`src/rtl/lane_mask_iterator_if.sv`:
```
// Handshake bundle for lane_mask_iterator: mask input channel, index output
// channel and the busy status flag.
//
// Valid/ready rule for both channels: the producer raises valid with stable
// payload, a transfer happens on every rising clock edge where valid && ready
// are both high, and the producer may not drop valid or change the payload
// until that transfer has happened.
interface lane_mask_iterator_if #(
    parameter int W     = 32,
    parameter int W_IDX = $clog2(W),
    parameter int W_TAG = 8
);
    logic             in_valid;
    logic             in_ready;
    logic [W-1:0]     in_mask;
    logic [W_TAG-1:0] in_tag;
    logic             out_valid;
    logic             out_ready;
    logic [W_IDX-1:0] out_idx;
    logic [W_TAG-1:0] out_tag;
    logic             out_last;
    logic             busy;

    // Environment side: offers masks and consumes indices.
    modport master (
        output in_valid, in_mask, in_tag, out_ready,
        input  in_ready, out_valid, out_idx, out_tag, out_last, busy
    );

    // Iterator side.
    modport slave (
        input  in_valid, in_mask, in_tag, out_ready,
        output in_ready, out_valid, out_idx, out_tag, out_last, busy
    );
endinterface

```
`src/rtl/lane_mask_iterator.sv`:
```
// Serialises a lane bitmask into a stream of lane indices, lowest set bit
// first, one index per cycle. A new mask can be taken on the same edge that
// retires the last index of the previous one, so masks stream back to back.
module lane_mask_iterator #(
    parameter int W     = 32,
    parameter int W_IDX = $clog2(W),
    parameter int W_TAG = 8
) (
    input logic                 clk,
    input logic                 reset,
    lane_mask_iterator_if.slave bus
);

    typedef enum logic {
        IDLE = 1'b0,
        ITER = 1'b1
    } state_t;

    state_t           state_r;
    state_t           state_nxt;
    logic [W-1:0]     mask_r;
    logic [W-1:0]     mask_nxt;
    logic [W_TAG-1:0] tag_r;
    logic [W_TAG-1:0] tag_nxt;

    logic [W-1:0]     mask_rest;
    logic             is_last;
    logic             out_valid;
    logic             out_fire;
    logic             in_ready;
    logic             in_fire;

    // Index of the lowest set bit; zero for an all-zero mask.
    function automatic logic [W_IDX-1:0] ctz(input logic [W-1:0] m);
        logic [W_IDX-1:0] r;
        r = '0;
        for (int i = W - 1; i >= 0; i--) begin
            if (m[i]) r = W_IDX'(i);
        end
        return r;
    endfunction

    // Remaining mask once the current lowest bit has been emitted.
    assign mask_rest = mask_r & (mask_r - W'(1));
    assign is_last   = (mask_rest == '0);

    // Outputs are forced quiet while reset is held so nothing downstream
    // sees a beat from a mask that is being dropped.
    assign out_valid = (state_r == ITER) && !reset;
    assign out_fire  = out_valid && bus.out_ready;
    assign in_ready  = !reset && ((state_r == IDLE) || (out_fire && is_last));
    assign in_fire   = bus.in_valid && in_ready;

    assign bus.out_valid = out_valid;
    assign bus.in_ready  = in_ready;
    assign bus.busy      = out_valid;
    assign bus.out_idx   = out_valid ? ctz(mask_r) : '0;
    assign bus.out_tag   = out_valid ? tag_r : '0;
    assign bus.out_last  = out_valid && is_last;

    // Next-state: retire one bit per handshake, reload on accept.
    always_comb begin
        state_nxt = state_r;
        mask_nxt  = mask_r;
        tag_nxt   = tag_r;
        if (out_fire) begin
            mask_nxt = mask_rest;
            if (is_last) state_nxt = IDLE;
        end
        if (in_fire) begin
            if (bus.in_mask != '0) begin
                mask_nxt  = bus.in_mask;
                tag_nxt   = bus.in_tag;
                state_nxt = ITER;
            end else begin
                // An empty mask has nothing to emit and is simply consumed.
                state_nxt = IDLE;
            end
        end
    end

    // State and payload registers with synchronous reset.
    always_ff @(posedge clk) begin
        if (reset) begin
            state_r <= IDLE;
            mask_r  <= '0;
            tag_r   <= '0;
        end else begin
            state_r <= state_nxt;
            mask_r  <= mask_nxt;
            tag_r   <= tag_nxt;
        end
    end

endmodule

```
`src/flat_wrapper.sv`:
```
// flat-port wrapper written by rule: the top's interface ports become plain ports
module lane_mask_iterator_flat 
#(
    parameter int W     = 32,
    parameter int W_IDX = $clog2(W),
    parameter int W_TAG = 8
)
  (clk, reset, bus_in_valid, bus_in_mask, bus_in_tag, bus_out_ready, bus_in_ready, bus_out_valid, bus_out_idx, bus_out_tag, bus_out_last, bus_busy);
  lane_mask_iterator_if #(.W(W), .W_IDX(W_IDX), .W_TAG(W_TAG)) bus_i ();
  input logic clk;
  input logic reset;
  input wire logic [$bits(bus_i.in_valid)-1:0] bus_in_valid;
  input wire logic [$bits(bus_i.in_mask)-1:0] bus_in_mask;
  input wire logic [$bits(bus_i.in_tag)-1:0] bus_in_tag;
  input wire logic [$bits(bus_i.out_ready)-1:0] bus_out_ready;
  output wire logic [$bits(bus_i.in_ready)-1:0] bus_in_ready;
  output wire logic [$bits(bus_i.out_valid)-1:0] bus_out_valid;
  output wire logic [$bits(bus_i.out_idx)-1:0] bus_out_idx;
  output wire logic [$bits(bus_i.out_tag)-1:0] bus_out_tag;
  output wire logic [$bits(bus_i.out_last)-1:0] bus_out_last;
  output wire logic [$bits(bus_i.busy)-1:0] bus_busy;
  assign bus_i.in_valid = bus_in_valid;
  assign bus_i.in_mask = bus_in_mask;
  assign bus_i.in_tag = bus_in_tag;
  assign bus_i.out_ready = bus_out_ready;
  assign bus_in_ready = bus_i.in_ready;
  assign bus_out_valid = bus_i.out_valid;
  assign bus_out_idx = bus_i.out_idx;
  assign bus_out_tag = bus_i.out_tag;
  assign bus_out_last = bus_i.out_last;
  assign bus_busy = bus_i.busy;
  lane_mask_iterator #(.W(W), .W_IDX(W_IDX), .W_TAG(W_TAG)) u_core (.clk(clk), .reset(reset), .bus(bus_i));
endmodule
```
`config.mk`:
```
export PLATFORM = ihp-sg13g2
export DESIGN_NAME = lane_mask_iterator_flat
export DESIGN_NICKNAME = d
export VERILOG_FILES = /design/src/rtl/lane_mask_iterator_if.sv /design/src/rtl/lane_mask_iterator.sv /design/src/flat_wrapper.sv
export SDC_FILE = /design/constraint.sdc
export NUM_CORES = 1
export LEC_CHECK = 0
export ABC_AREA = 1
export BUFFER_PORTS_ARGS = -buffer_cell sg13g2_buf_2
export CAP_MARGIN = 20
export CELL_PAD_IN_SITES_DETAIL_PLACEMENT = 1
export CELL_PAD_IN_SITES_GLOBAL_PLACEMENT = 2
export CORE_MARGIN = 30
export CORE_UTILIZATION = 31
export CTS_CLUSTER_SIZE = 7
export DETAILED_ROUTE_END_ITERATION = 10
export GPL_TIMING_DRIVEN = 0
export PLACE_DENSITY_LB_ADDON = 0.1
export REMOVE_ABC_BUFFERS = 1
export SYNTH_ARGS = -nofsm -noshare
export SYNTH_HDL_FRONTEND = slang
export SYNTH_SLANG_ARGS = --single-unit
```
`constraint.sdc`:
```
create_clock -name clk -period 2.2 [get_ports clk]
set_clock_uncertainty 0.1 [all_clocks]
set_input_delay 0.44 -clock clk [delete_from_list [all_inputs] [get_ports clk]]
set_output_delay 0.44 -clock clk [all_outputs]
set_load 0.01 [all_outputs]
```
Word-level counts from Yosys, hierarchy flattened. Cells that the tools add are included.

Bits in registers: 41. Input bits: 44. Output and inout port bits: 17. Logic and storage cells: 61.

Add/subtract/negate cells: 1. Mux-type cells: 41. Bitwise operators: 2. Reduce and logical (&&, ||, !) cells: 14.

Operators by type and width (number): $mux 5 (33); $mux 32 (3); $and 32x32->32 (1); $logic_not 32->1 (1); $reduce_bool 32->1 (1); $sub 32x1->32 const B (1); $mux 8 (1); $logic_and 1x1->1 (6); $mux 1 (4); $reduce_and 2->1 (2); $reduce_bool 2->1 (2); $logic_not 1->1 (1); $logic_or 1x1->1 (1); $not 1->1 (1).

Logic depth before layout (Yosys ltp).
Word-level depth: 33. Mapped depth: 31. Depth with buffers taken out: 31.

Worst setup path after synthesis. Ideal clock, no wire load.

Path type: in2out. From: input reset. To: output bus_out_last. Arrival time: 1.916 ns. Required time: 1.660 ns. Setup slack: -0.256 ns. Cell stages on the path: 12. Path buffers: 2. Path through: buf_1 inv_1 nand2_1 buf_1 inv_1 and4_1 nand4_1 nor4_1 nand4_1 nor4_1 nand4_1 nor4_1.

Longest elaborated chain between the ends: 3.

Ends and longest elaborated chain: start, declared (line flat_wrapper.sv:11) `input logic reset;`; $logic_not 1->1 (line lane_mask_iterator.sv:49) `assign out_valid = (state_r == ITER) && !reset;`; $logic_and 1x1->1 (line lane_mask_iterator.sv:49); net bus_busy (line flat_wrapper.sv:21) `output wire logic [$bits(bus_i.busy)-1:0] bus_busy;`; $logic_and 1x1->1 (line lane_mask_iterator.sv:59) `assign bus.out_last = out_valid && is_last;`; end, declared (line flat_wrapper.sv:20) `output wire logic [$bits(bus_i.out_last)-1:0] bus_out_last;`.

The timed path passes the listed nets, and every way through them passes these cells.

Final worst setup path.
From: register u_core.mask_r[2]. To: register u_core.mask_r[4].

Longest elaborated chain between the ends: 8. Elaborated cells between the ends (all ways): 10. Those cells by class: 1 x add/sub; 3 x mux; 1 x bitwise; 5 x reduce/logical.

Ends and longest elaborated chain: start, declared (line lane_mask_iterator.sv:21) `logic [W-1:0] mask_r;`; start signal, assigned (line lane_mask_iterator.sv:90) `mask_r <= mask_nxt;`; $sub 32x1->32 (line lane_mask_iterator.sv:44) `assign mask_rest = mask_r & (mask_r - W'(1));`; $and 32x32->32 * (line lane_mask_iterator.sv:44); $logic_not 32->1 (line lane_mask_iterator.sv:45) `assign is_last = (mask_rest == '0);`; $logic_and 1x1->1 (line lane_mask_iterator.sv:51) `assign in_ready = !reset && ((state_r == IDLE) || (out_fire && is_last));`; $logic_or 1x1->1 (line lane_mask_iterator.sv:51); $logic_and 1x1->1 (line lane_mask_iterator.sv:51); $logic_and 1x1->1 (line lane_mask_iterator.sv:52) `assign in_fire = bus.in_valid && in_ready;`; $mux 32 * (line lane_mask_iterator.sv:70) `if (in_fire) begin`.

Mark *: on every way between the ends. The rest lies on a longest branch, timed or not. A chain may end at the register's enable or synchronous reset.

==> summary.md <==
| Metric | Value |
|---|---|
| Pins over their fanout limit | `0` |
| Start point of the critical path | `u_core.mask_r[2]` |
| Critical path destination | `u_core.mask_r[4]` |
| Drt via density | `5.36` |
| Area share of the leading cell type in the synthesized netlist | `36.9%` |
| Post-route cell area | `7890 µm²` |
| Routability congestion estimate from global placement | `0.515` |
| Main combinational cell family by area after synthesis | `simple AND/OR/NAND/NOR gates` |
| Sequential fraction of the synthesis area | `36.9%` |
| Maximum number of pins on one net before global-route repair | `9` |
| Portion of netlist area occupied by mux cells | `0%` |
| Overall track demand over capacity in global routing | `6.22%` |
| CP Capture Type | `flop` |
| H-tree depth | `3` |
| CTS clock-pin slew for the worst setup and hold paths | `0.05 ns` |
| Area of the mapped netlist | `5440 µm²` |
| Cell accounting for the most synthesized area | `sg13g2_dfrbpq_1` |
| Antenna violations before repair | `0` |
| CP required | `2.21 ns` |
| Failing checks | `setup timing` |
| Tap cell instance count | `0` |
| Reg2reg start | `u_core.mask_r[2]` |
| Boundary Pins | `61` |
| Pins Over Slew Limit | `0` |
| Top-count cell post-synth | `sg13g2_nand2_1` |
| Final critical path time including I/O delays and setup | `2.84 ns` |
| Worst Path Max Fanout | `8` |
| Number of remaining DRC errors | `0` |
| Simple logic cell fraction of the synthesized area | `33.2%` |
| Synthesized area divided by synthesized cell count | `12.0 µm²` |
| Worst hold margin | `0.224 ns` |
| HPWL Detailed | `12.7 mm` |
| Post-Route Utilization | `46.5%` |
| Share of the synthesized netlist area taken by xor and xnor gates | `0%` |
| Least-Margin Pin Slew | `0.330 ns` |
| Wire length per cell after detailed routing | `27.0 µm` |
| Type of the tightest min-delay check | `reg -> reg` |
| Metal2 Resource Use GR | `16.4%` |
| Number of hold-repair buffers added at the cts stage | `0` |
| Commonest cells in the netlist | `111 x sg13g2_nand2_1, 72 x sg13g2_a21oi_1, 66 x sg13g2_inv_1` |
| Dominant synthesized flop cell | `sg13g2_dfrbpq_1` |
| Drt total wl | `17.2 mm` |
| Metal3 routing resource usage after global routing | `9.10%` |
| Critical path class | `reg -> reg` |
| Setup WS post-layout | `-0.643 ns` |
| DIE HEIGHT | `192 µm` |
| Fraction of final layout cells sized beyond drive strength 1 | `33.9%` |
| Count of input and output buffers | `60` |
| Total number of clock tree sinks | `41` |
| Clock buffer count from CTS | `9` |
| Arrival time at the worst endpoint | `2.85 ns` |
| Hold violation total from the final report | `0` |
| Pwr per Cell Area | `261 nW/µm²` |
| Horizontal die dimension | `192 µm` |
| Instance area at placement | `6220 µm²` |
| Fmax achieved | `0.352 GHz` |
| Setup slack of the most critical reg-to-reg path | `-0.64 ns` |
| Peak VDD IR | `3.40 mV` |
| Syn Inst Count | `453` |
| Critical path startpoint category | `flop` |
| Status | `finished, violations left` |
| Final total negative setup slack | `-25.65 ns` |
| Worst-skew pair later-pin latency | `0.24 ns` |
| Compound-gate portion of the synthesized area | `17.6%` |
| Starting density of the core | `32.1%` |
| Signed area change from the synthesized netlist to the final layout | `45.0%` |
| Core region area | `17000 µm²` |
| Worst r2r path cells | `27` |
| Synth Warn # | `1` |
| Wire length of the first global-routing pass | `25.6 mm` |
| Slew Limit Headroom | `86.8%` |
| Antenna diode count | `0` |
| GRT Metal4 Usage | `0.217%` |
| Worst setup slack after placement | `-1.81 ns` |
| Static power due to leakage | `548 nW` |
| Final-layout fill cell count | `1289` |
| Total of flip-flops plus latches after synthesis | `41` |
| Detail Route Antenna Nets | `0` |
| Global route hottest layer | `Metal2` |
| Clock Tree Buf Depth | `2` |
| Synth unique cells | `30` |
| Worst r2r dst | `u_core.mask_r[4]` |
| Cell at the root of the clock tree | `sg13g2_buf_4` |
| First-pass iteration count of the detailed router | `4` |
| Largest cells by area after synthesis | `sg13g2_dfrbpq_1 37%, sg13g2_nand2_1 15%, sg13g2_a21oi_1 12%` |
| Number of nets in the finished design | `677` |
| RSZ-0062 raised after global routing | `true` |
| Final-report setup violation count | `45` |
| Grt total ovfl | `0` |
| DRC violation total after the first TritonRoute iteration | `138` |
| Overall via count from detail_route | `3420` |
| Vias in the first global route | `3728` |
| TritonCTS clock tree | `built` |
| Final critical-path share of the clock period | `129%` |
| Site row count | `34` |
| Die Outline Area | `37000 µm²` |
| Number of max-capacitance violations reported | `0` |
[report_power, final]
| group | switching (mW) | total [mW] | internal, mW |
|---|---|---|---|
| Sequential | 0.0203 | 1.09 | 1.07 |
| Clock | 0.205 | 0.365 | 0.160 |
| Combinational | 0.334 | 0.602 | 0.268 |
[stage by stage]
| step | cells | total power [mW] |
|---|---|---|
| finish | 638 | 2.05 |
| global route | 638 | 2.16 |
| CTS | 631 | 2.00 |
| detailed placement | 561 | 1.49 |
| global placement | 537 | 1.47 |
| floorplan | 477 | 1.35 |
[worst max-delay path, stage by stage, from the launching register on]
cell and delay (ns):
sg13g2_dfrbpq_2 0.20, sg13g2_nor2_2 0.07, sg13g2_inv_2 0.04, sg13g2_nor2_2 0.08
sg13g2_buf_2 0.11, sg13g2_inv_4 0.03, sg13g2_nor2_2 0.09, sg13g2_inv_4 0.05
sg13g2_buf_8 0.08, sg13g2_nor3_2 0.11, sg13g2_a21o_1 0.15, sg13g2_buf_2 0.10
sg13g2_nand2_2 0.05, sg13g2_inv_2 0.03, sg13g2_nand4_1 0.13, sg13g2_nor3_1 0.13
sg13g2_nand3_1 0.21, sg13g2_o21ai_1 0.18, sg13g2_and2_2 0.16, sg13g2_nand2_2 0.06
sg13g2_nor2b_2 0.10, sg13g2_buf_8 0.10, sg13g2_buf_16 0.07, sg13g2_inv_16 0.03
sg13g2_buf_16 0.08, sg13g2_buf_16 0.08, sg13g2_nand3_1 0.04, sg13g2_a21oi_1 0.06
[flip-flops by register name, summed over array words and instances (netlist names)]
signal and cells:
u_core.tag_r 8, u_core.mask_r 32, u_core.state_r 1
[kinds of logic after synthesis]
| kind of cell | after synthesis |
|---|---|
| AO/OA/AOI/OAI | 104 |
| buffers and inverters | 91 |
| other | 1 |
| flip-flops | 41 |
| AND/OR/NAND/NOR | 216 |
[placed cells by master (no fill, tap or decap), drive strengths merged, types with 3 or more instances in the layout]
master,count
buf,154
nand2,116
inv,82
a21oi,72
nor2,42
tiehi,41
dfrbpq,41
o21ai,29
nor4,14
nand3,11
nor2b,9
nand4,7
nor3,7
nand3b,4
a21o,3
[metal layers]
layer / wire length, µm / part of all wire (%) / vias to the layer above
Metal1: - / - / 1819
Metal2: 10200 / 59 / 1539
Metal3: 6700 / 39 / 62
Metal4: 340 / 2.0 / 0
Metal5: 0 / 0 / -
[worst min path at each step]
stage	from	to	slack [ns]	depth (start not counted)
3_5_place_dp	u_core.mask_r[24]	u_core.mask_r[24]	0.21	2
5_1_grt	reset	u_core.mask_r[12]	0.21	2
3_3_place_gp	u_core.mask_r[24]	u_core.mask_r[24]	0.20	2
4_1_cts	u_core.mask_r[24]	u_core.mask_r[24]	0.22	2
2_1_floorplan	u_core.mask_r[24]	u_core.mask_r[24]	0.18	2
6_report	u_core.mask_r[24]	u_core.mask_r[24]	0.22	2
[timing repair]
action,4_1_cts,5_1_grt
setup buffers,64,19
endpoints found under the setup margin,55,46
resized for setup,123,58
pin swaps,32,51
[layout make-up]
class                      instances  area, µm²  area share [%]
clock inverter                     7       38.1           0.483
inverter                          75        494            6.26
multi-input combinational        320       3110            39.5
tie                               41        298            3.77
clock buffer                       9        131            1.66
timing repair buffer             145       1790            22.8
sequential                        41       2020            25.6
(Power assumes the default switching activity.)
